==> src/rtl/id_ex_reg.sv <==
// rtl/id_ex_reg.sv - ID/EX pipeline register with load-use bubble insertion
module id_ex_reg #(
    parameter int CTRL_W = 16,
    parameter int CNT_W  = 16
) (
    input  logic              clk,
    input  logic              rst_n,
    input  logic [31:0]       id_pc,
    input  logic [31:0]       id_rs_data,
    input  logic [31:0]       id_rt_data,
    input  logic [31:0]       id_imm32,
    input  logic [4:0]        id_rs,
    input  logic [4:0]        id_rt,
    input  logic [4:0]        id_rd,
    input  logic              id_uses_rs,
    input  logic              id_uses_rt,
    input  logic              id_mem_read,
    input  logic              id_reg_write,
    input  logic [CTRL_W-1:0] id_ctrl,
    input  logic              id_valid,
    input  logic              ext_stall,
    input  logic              flush,
    output logic              stall_req,
    output logic [31:0]       ex_pc,
    output logic [31:0]       ex_rs_data,
    output logic [31:0]       ex_rt_data,
    output logic [31:0]       ex_imm32,
    output logic [4:0]        ex_rs,
    output logic [4:0]        ex_rt,
    output logic [4:0]        ex_rd,
    output logic              ex_mem_read,
    output logic              ex_reg_write,
    output logic [CTRL_W-1:0] ex_ctrl,
    output logic              ex_valid,
    output logic [CNT_W-1:0]  bubble_cnt
);

    logic load_in_ex;
    logic rs_dep;
    logic rt_dep;
    logic hazard;
    logic bubble;

    // A load in EX whose destination the ID instruction reads; r0 never forwards a hazard.
    assign load_in_ex = ex_valid && ex_mem_read && ex_reg_write && (ex_rt != 5'd0);
    assign rs_dep     = id_uses_rs && (id_rs == ex_rt);
    assign rt_dep     = id_uses_rt && (id_rt == ex_rt);
    assign hazard     = load_in_ex && id_valid && (rs_dep || rt_dep);
    assign stall_req  = hazard && !ext_stall;
    assign bubble     = flush || stall_req;

    always_ff @(posedge clk) begin
        if (!rst_n) begin
            ex_pc        <= '0;
            ex_rs_data   <= '0;
            ex_rt_data   <= '0;
            ex_imm32     <= '0;
            ex_rs        <= '0;
            ex_rt        <= '0;
            ex_rd        <= '0;
            ex_mem_read  <= 1'b0;
            ex_reg_write <= 1'b0;
            ex_ctrl      <= '0;
            ex_valid     <= 1'b0;
            bubble_cnt   <= '0;
        end else if (!ext_stall) begin
            // Data and index fields always follow ID; only the control side is squashed.
            ex_pc      <= id_pc;
            ex_rs_data <= id_rs_data;
            ex_rt_data <= id_rt_data;
            ex_imm32   <= id_imm32;
            ex_rs      <= id_rs;
            ex_rt      <= id_rt;
            ex_rd      <= id_rd;
            if (bubble) begin
                ex_mem_read  <= 1'b0;
                ex_reg_write <= 1'b0;
                ex_ctrl      <= '0;
                ex_valid     <= 1'b0;
                if (bubble_cnt != {CNT_W{1'b1}}) begin
                    bubble_cnt <= bubble_cnt + 1'b1;
                end
            end else begin
                ex_mem_read  <= id_valid && id_mem_read;
                ex_reg_write <= id_valid && id_reg_write;
                ex_ctrl      <= id_valid ? id_ctrl : '0;
                ex_valid     <= id_valid;
            end
        end
    end

endmodule

==> config.mk <==
export PLATFORM = asap7
export DESIGN_NAME = id_ex_reg
export DESIGN_NICKNAME = d
export VERILOG_FILES = /design/src/rtl/id_ex_reg.sv
export SDC_FILE = /design/constraint.sdc
export NUM_CORES = 1
export LEC_CHECK = 0
export BUFFER_PORTS_ARGS = -buffer_cell BUFx2_ASAP7_75t_R
export CORE_ASPECT_RATIO = 0.9
export CORE_MARGIN = 0.75
export CORE_UTILIZATION = 50
export CORNER = TC
export DETAILED_ROUTE_END_ITERATION = 7
export GPL_TIMING_DRIVEN = 1
export PLACE_DENSITY = 0.82
export SKIP_CTS_REPAIR_TIMING = 1
export SLEW_MARGIN = 20
export SYNTH_ARGS = -nofsm -noshare
export SYNTH_HDL_FRONTEND = slang
export SYNTH_SLANG_ARGS = --single-unit
==> constraint.sdc <==
# times in ps, capacitances in fF
create_clock -name clk -period 370 [get_ports clk]
set_clock_uncertainty 10 [all_clocks]
set_input_delay 18.5 -clock clk [delete_from_list [all_inputs] [get_ports clk]]
set_output_delay 18.5 -clock clk [all_outputs]
set_load 2 [all_outputs]
==> qor.csv, run 1 <==
metric;value;unit
vias_per_cell;6.55;
cts_buffers;17;
intPower;1010;µW
startpoint_type;flip-flop;
status;complete, but fails checks;
worst_ep_arrival_time;412;ps
dp_cells;1211;
wl_per_cell;1.97;µm
total_power;1370;µW
swShare;26.6;%
place.gp.congestion;0.579;
fillers;856;
coreArea;206;µm²
die_h;15.3;µm
first_pass_iters;4;
cp_slowest_cell;DFFHQNx1;
cp-startpoint;ex_rt[1];
failed_checks;hold timing, slew limit;
whs;-23.2;ps
via_count;9786;
fin_crit_sh;92.6;%
grt_pass1_vias;7884;
seqPwrFrac;44.7;%
power.leakage;0.142;µW
clock-root-buffer;BUFx4;
seq_area;51.9;µm²
die_w;16.8;µm
drv_cap;0;
rsz0062_at_grt;false;
top_layer;M5;
synth.distinct_cells;31;
worst_path_largest_cell_delay;66;ps
antenna_left;0;
setup_viol;0;
insertion_delay;85;ps
clockBufferDepth;2;
maxSlewViolCount;88;
clock_sinks;178;
drt-m2-wl;960;µm
rows;50;
criticalPathCategory;flip-flop to flip-flop;
netlist_area;106;µm²
wl;2940;µm
h-tree-depth;4;
slew_headroom;-14.2;%
wl_m4;387;µm
r2r_cells;7;
crit_family;compound AO/OA/AOI/OAI gates;
multi_input_area;41.6;µm²
worst_slew_pin_slew;365;ps
drive_gt1_share;69.1;%
min_path_type;input pin to flip-flop;
synthesis.nets;983;
final.min_clock_period;342;ps
drc;0;
clkPwrFrac;36.5;%
postLayoutCoreUtil;75.1;%
r2r-start;ex_rt[1];
wl_m3;1420;µm
power.density;8850;mW/mm²
diodes;0;
crit_chain;XOR2x2, AND4x2, AOI22x1, OA21x2, AND3x1, AO32x1, BUFx2;
whs_endpoint;ex_pc[15];
syn_inst;815;
grt_max_degree;144;
hold_start;id_pc[15];
worstPathRequired;440;ps
start_util;51.3;%
die_area;257;µm²
drt_iter0_markers;309;
grt_overflow;0;
syn2layout_area_growth;46.5;%
yosysSeqAreaShare;49.1;%
io_buffers;346;
vdd_ir_drop_max;0.00527;V
max_freq;2920;MHz
dpl.hpwl;1730;µm
holdPathStages;3;
path_clk_slew;19;ps
tns;0;ps
avgSynthCellArea;0.130;µm²
crit_buf_inv;1;
hold_viol_final;65;
yosys_register_bits;178;
worst-path-max-fanout;19;
ioPinCount;347;
track_usage;11.3;%
final_nets;1548;
stdcell_count;1493;
r2r_slack;28;ps
switching_power;365;µW
r2r_end;ex_ctrl[6];
grt_pass1_wl;3800;µm
yosys_warnings;1;
cts_tree;built;
end_kind;flip-flop;
combPwrFrac;18.9;%
cells in the final DEF (no fill, tap or decap), drive strengths merged, types with 3 or more instances in the layout:
cell	count
OR2	146
OAI21	3
XOR2	10
OR3	15
DFFHQN	178
AO32	19
AO21	9
OA211	147
AND3	6
AND2	11
CKINVDC	3
NOR2	5
INV	193
BUF	622
OR4	5
AND5	6
cells in the mapped netlist (all sizes together):
library cell / n / area [µm²]
INV: 185 / 8.09
DFFHQN: 178 / 51.9
OA211: 147 / 17.1
OR2: 146 / 12.8
BUF: 55 / 4.18
AO32: 19 / 2.22
OR3: 15 / 1.33
AND2: 11 / 0.962
XOR2: 10 / 1.60
AO21: 9 / 0.831
AND3: 6 / 0.525
AND5: 6 / 0.700
NOR2: 5 / 0.437
OR4: 5 / 0.569
OAI21: 3 / 0.350
AND4: 2 / 0.219
AO31: 2 / 0.467
AOI21: 2 / 0.233
NOR3: 2 / 0.321
OA21: 2 / 0.204
AOI221: 1 / 0.204
AOI22: 1 / 0.146
NAND2: 1 / 0.0875
OR5: 1 / 0.117
XNOR2: 1 / 0.160
worst min-delay path, cell delays in order:
cell     delay [ps]
BUFx2            13
OR2x2            16
OA211x2          22
kinds of logic (layout without fill, tap and decap cells):
| logic type | count (synthesis) | count (layout) | synth area share, % |
|---|---|---|---|
| compound gates | 186 | 186 | 20.6 |
| flops | 178 | 178 | 49.1 |
| buf+inv | 240 | 818 | 11.6 |
| xor+xnor | 11 | 11 | 1.67 |
| simple gates | 200 | 200 | 17.1 |
how the worst max path moves through the flow:
stage	to	slack, ps	depth (start not counted)
3_5_place_dp	bubble_cnt[11]	36	6
3_3_place_gp	bubble_cnt[11]	40	6
2_1_floorplan	bubble_cnt[9]	52	7
5_1_grt	ex_ctrl[6]	18	7
4_1_cts	bubble_cnt[11]	30	6
6_report	ex_ctrl[6]	28	7
area by class of cell:
cell class                 count  share of cell area, %
sequential                   178                   33.5
clock inverter                11                   1.27
inverter                     185                   5.24
tap                          100                   1.88
clock buffer                  21                   2.71
timing repair buffer         601                   28.5
multi-input combinational    397                   26.9
power by group through the flow:
stage / logic [µW] / clock network (µW) / registers (µW)
final: 259 / 500 / 613
after global routing: 269 / 519 / 614
after CTS: 211 / 502 / 613
after detailed placement: 210 / 0 / 632
after global placement: 209 / 0 / 632
after floorplan: 136 / 0 / 631
stage by stage:
stage	worst slack (ps)	cell area [µm²]
3_3_place_gp	39.7	131
4_1_cts	29.7	137
6_report	27.5	155
3_5_place_dp	36.1	131
2_1_floorplan	51.6	106
5_1_grt	17.7	155
metal layers:
metal / GRT usage (%) / up-vias
M3: 20.3 / 856
M4: 6.58 / 204
M2: 24.9 / 4946
M1: - / 3780
M6: 0 / 0
M5: 4.36 / 0
M7: 0 / -
state kept, by name, indices dropped and copies added (netlist names), 5 cells and up:
| register | count |
|---|---|
| ex_ctrl | 16 |
| ex_rs | 5 |
| ex_rs_data | 32 |
| ex_imm32 | 32 |
| ex_rt_data | 32 |
| ex_pc | 32 |
| ex_rd | 5 |
| bubble_cnt | 16 |
| ex_rt | 5 |
No activity file was read; power rests on OpenSTA's default activity.
==> inputs of run 2 (changes only) <==
--- a/config.mk
+++ b/config.mk
@@ -12,6 +12,7 @@
 export CORNER = TC
 export DETAILED_ROUTE_END_ITERATION = 7
 export GPL_TIMING_DRIVEN = 1
+export MAX_ROUTING_LAYER = M5
 export PLACE_DENSITY = 0.82
 export SKIP_CTS_REPAIR_TIMING = 1
 export SLEW_MARGIN = 20
==> qor.csv, run 2 (synthesis results as in run 1) <==
metric;value;unit;change
worst-path-max-fanout;19;;unchanged
whs_endpoint;ex_rd[0];;
hold_start;id_rd[0];;
diodes;0;;unchanged
clock-root-buffer;BUFx4;;
place.gp.congestion;0.622;;+7.4%
syn2layout_area_growth;47.2;%;
insertion_delay;85;ps;about the same
grt_pass1_vias;7793;;-1.2%
rows;50;;unchanged
rsz0062_at_grt;false;;
tns;0;ps;unchanged
grt.m4_usage;6.16;%;-0.41 points
coreArea;206;µm²;unchanged
layout_commonest_cell;BUFx2;;
io_buffers;346;;unchanged
power.leakage;0.143;µW;+0.98%
r2r_end;ex_ctrl[11];;
start_util;51.3;%;unchanged
startpoint_type;flip-flop;;
vias_per_cell;6.51;;-0.62%
cp_slowest_cell;DFFHQNx1;;
dpl.hpwl;1740;µm;+0.44%
worstPathRequired;440;ps;about the same
power.density;8840;mW/mm²;-0.16%
drive_gt1_share;69.1;%;unchanged
hold_viol_final;64;;-1.5%
cts_tree;built;;
criticalPathCategory;flip-flop to flip-flop;;
grt_max_degree;144;;unchanged
setup_viol;0;;unchanged
path_clk_slew;19;ps;about the same
final.min_clock_period;345;ps;+2.42 ps
whs;-23.3;ps;-0.142 ps
status;complete, but fails checks;;
grt_use_m3;19.6;%;-0.71 points
grt.busiest_layer;M2;;
r2r_slack;25;ps;-2 ps
r2r_cells;7;;unchanged
first_pass_iters;4;;unchanged
antenna_left;0;;unchanged
grt_overflow;0;;unchanged
clockBufferDepth;2;;unchanged
die_area;257;µm²;unchanged
drt_iter0_markers;254;;-18%
crit_chain;XOR2x2, AND4x2, AOI22x1, OA21x2, AND3x1, AO32x1, BUFx2;;
drv_cap;0;;unchanged
r2r-start;ex_rt[1];;
vdd_ir_drop_max;0.00434;V;-18%
slew_headroom;51.2;%;+65 points
fin_crit_sh;93.2;%;+0.65 points
holdPathStages;3;;unchanged
gr-usage-m2;25.1;%;+0.20 points
final_cell_mix;BUFx2 (594), INVx1 (184), DFFHQNx1 (178);;
die_w;16.8;µm;unchanged
grt_pass1_wl;3750;µm;-1.2%
ioPinCount;347;;unchanged
maxSlewViolCount;0;;-100%
cts_buffers;17;;unchanged
max_freq;2900;MHz;-0.70%
failed_checks;hold timing;;
clock_sinks;178;;unchanged
final_nets;1550;;+0.13%
wl;2970;µm;+0.99%
wl_per_cell;1.99;µm;+0.99%
worst_slew_pin_slew;156;ps;-209 ps
track_usage;14.6;%;+3.3 points
worst_ep_arrival_time;415;ps;+3 ps
crit_family;compound AO/OA/AOI/OAI gates;;
via_count;9725;;-0.62%
min_path_type;input pin to flip-flop;;
crit_buf_inv;1;;unchanged
end_kind;flip-flop;;
die_h;15.3;µm;unchanged
worst_path_largest_cell_delay;66;ps;about the same
drc;0;;unchanged
h-tree-depth;4;;unchanged
-- run 2: where the power goes --
part / switching [µW] / leakage, µW / total, µW / internal [µW]
Sequential: 11.1 / 0.0402 / 613 / 602
Clock: 232 / 0.00805 / 502 / 271
Combinational: 111 / 0.0949 / 260 / 149
Total: 354 / 0.143 / 1380 / 1020
-- run 2: worst min-delay path, cell delays in order --
cell	delay, ps
BUFx2	13
OR2x2	16
OA211x2	22
-- run 2: per-layer routing --
metal  up-vias  wire, µm
M1        3782         -
M6           0         0
M5           0       189
M3         831      1460
M4         206       373
M7           -         0
M2        4906       949
-- run 2: metrics by stage --
| step | cells | setup slack, ps | util [%] | total power [µW] | cell area [µm²] |
|---|---|---|---|---|---|
| finish | 1493 | 25.1 | 75.5 | 1380 | 156 |
| global route | 1493 | 19.1 | 75.5 | 1410 | 156 |
| CTS | 1241 | 29.5 | 66.2 | 1330 | 137 |
| detailed placement | 1211 | 35.5 | 63.2 | 842 | 130 |
| global placement | 1211 | 39.9 | 63.2 | 841 | 130 |
| floorplan | 815 | 51.6 | - | 767 | 106 |
-- run 2: worst max path at each step --
stage | depth (start not counted) | startpoint | slack [ps] | to
global route | 7 | ex_rt[1] | 19 | ex_ctrl[11]
global placement | 6 | ex_rt[3] | 40 | bubble_cnt[11]
CTS | 6 | ex_rt[3] | 30 | bubble_cnt[11]
floorplan | 7 | bubble_cnt[3] | 52 | bubble_cnt[9]
finish | 7 | ex_rt[1] | 25 | ex_ctrl[11]
detailed placement | 6 | ex_rt[3] | 36 | bubble_cnt[11]
-- run 2: area by class of cell --
type,count,area (µm²)
fill,874,50.6
multi-input combinational,397,41.6
clock buffer,20,4.45
tap,100,2.92
clock inverter,10,1.66
sequential,178,51.9
inverter,185,8.12
timing repair buffer,603,45.0
==> inputs of run 3 (changes only) <==
--- a/config.mk
+++ b/config.mk
@@ -8,12 +8,13 @@
 export BUFFER_PORTS_ARGS = -buffer_cell BUFx2_ASAP7_75t_R
 export CORE_ASPECT_RATIO = 0.9
 export CORE_MARGIN = 0.75
-export CORE_UTILIZATION = 50
+export CORE_UTILIZATION = 51
 export CORNER = TC
+export CTS_BUF_LIST = BUFx4_ASAP7_75t_R BUFx8_ASAP7_75t_R
 export DETAILED_ROUTE_END_ITERATION = 7
 export GPL_TIMING_DRIVEN = 1
 export MAX_ROUTING_LAYER = M5
-export PLACE_DENSITY = 0.82
+export PLACE_DENSITY = 0.84
 export SKIP_CTS_REPAIR_TIMING = 1
 export SLEW_MARGIN = 20
 export SYNTH_ARGS = -nofsm -noshare
==> qor.csv, run 3 (synthesis results as in run 1) <==
metric;value;unit;change
worstPathRequired;435;ps;-5 ps
clock-root-buffer;BUFx4;;
insertion_delay;80;ps;-5 ps
failed_checks;hold timing;;
maxSlewViolCount;0;;unchanged
seq_area;51.9;µm²;unchanged
dp_cells;1212;;+0.083%
worst_slack;28.5;ps;+3.36 ps
tns;0;ps;unchanged
die_area;253;µm²;-1.8%
layout_commonest_cell;BUFx2;;
die_h;15.2;µm;-0.89%
min_path_type;input pin to flip-flop;;
clockBufferDepth;2;;unchanged
hold_viol_final;52;;-19%
first_pass_iters;4;;unchanged
syn2layout_area_growth;46.1;%;
rows;50;;unchanged
wl_m3;1500;µm;+2.6%
start_util;51.6;%;+0.36 points
wl_m4;388;µm;+4.0%
grt_pass1_wl;3830;µm;+2.2%
whs;-18.7;ps;+4.68 ps
track_usage;15.0;%;+0.39 points
status;complete, but fails checks;;
slew_headroom;7.57;%;-44 points
cts_tree;built;;
wl;3020;µm;+1.6%
path_clk_slew;22;ps;+3 ps
drt-m2-wl;968;µm;+2.0%
vdd_ir_drop_max;0.00425;V;-2.0%
worst_slew_pin_slew;296;ps;+140 ps
wl_per_cell;2.02;µm;+1.4%
fin_crit_sh;92.3;%;-0.91 points
power.density;8350;mW/mm²;-5.6%
final.min_clock_period;342;ps;-3.36 ps
drive_gt1_share;69.1;%;about the same
worst_ep_arrival_time;406;ps;-8 ps
setup_viol;0;;unchanged
total_power;1290;µW;-6.3%
cts_buffers;17;;unchanged
antenna_left;0;;unchanged
stdcell_count;1496;;+0.20%
top_layer;M5;;
rsz0062_at_grt;false;;
fillers;796;;-8.9%
drc;0;;unchanged
dpl.hpwl;1760;µm;+0.92%
grt_max_degree;144;;unchanged
coreArea;205;µm²;-0.71%
place_ws;35.8;ps;+0.257 ps
max_freq;2930;MHz;+0.98%
final_nets;1551;;+0.065%
power.leakage;0.141;µW;-1.4%
final_cell_mix;BUFx2 (594), INVx1 (184), DFFHQNx1 (178);;
end_kind;flip-flop;;
clock_sinks;178;;unchanged
worst-path-max-fanout;19;;unchanged
h-tree-depth;4;;unchanged
drv_cap;0;;unchanged
grt_overflow;0;;unchanged
multi_input_area;41.6;µm²;unchanged
io_buffers;346;;unchanged
diodes;0;;unchanged
criticalPathCategory;flip-flop to flip-flop;;
startpoint_type;flip-flop;;
via_count;9858;;+1.4%
place.gp.congestion;0.613;;-1.5%
vias_per_cell;6.59;;+1.2%
grt_pass1_vias;7896;;+1.3%
drt_iter0_markers;290;;+14%
ioPinCount;347;;unchanged
die_w;16.7;µm;-0.90%
[run 3: cell count changes in the layout (fill, tap and decap cells not counted), moves of 3 or more]
cell | previous run | this run
BUFx24 | 4 | 1
BUFx6f | 4 | 1
BUFx3 | 3 | 6
INVx3 | 4 | 1
BUFx8 | 0 | 16
BUFx10 | 17 | 0
[run 3: metal layers]
metal	GRT usage (%)	vias up
M2	25.9	5004
M1	-	3786
M5	4.56	0
M4	6.14	218
M7	-	-
M6	-	0
M3	20.6	850
[run 3: critical path: stages, from the launching register on]
cell and delay (ps):
DFFHQNx1 68, XOR2x2 41, AND4x1 38, AOI22x1 16, OA21x2 32, AND3x1 56, AO32x1 51, BUFx2 21
[run 3: path summary, 6_finish.rpt]
check / cells past startpoint / from / endpoint / slack, ps
max reg2reg: 7 / ex_rt[0] / ex_mem_read / 28
min reg2reg: 1 / bubble_cnt[14] / bubble_cnt[14] / 45
max: 7 / ex_rt[0] / ex_mem_read / 28
min: 3 / id_imm32[31] / ex_imm32[31] / -19
[run 3: metrics by stage]
stage	utilization (%)	hold slack (ps)	instance area, µm²
6_report	75.5	-18.7	155
5_1_grt	75.5	-23.2	155
4_1_cts	66.2	-51.6	136
3_5_place_dp	63.8	35.9	131
3_3_place_gp	63.8	35.4	131
2_1_floorplan	-	18.9	106
[run 3: power by group]
part	switching (µW)	internal, µW
sequential	11.1	600
clock	233	184
combinational	113	149
[run 3: layout make-up]
cell class	instances	share of cell area [%]
repair buffers	604	29.1
clock buffers	19	2.01
inverters	185	5.25
flip-flops and latches	178	33.6
multi-input cells	397	26.9
well taps	100	1.89
clock inverters	13	1.22
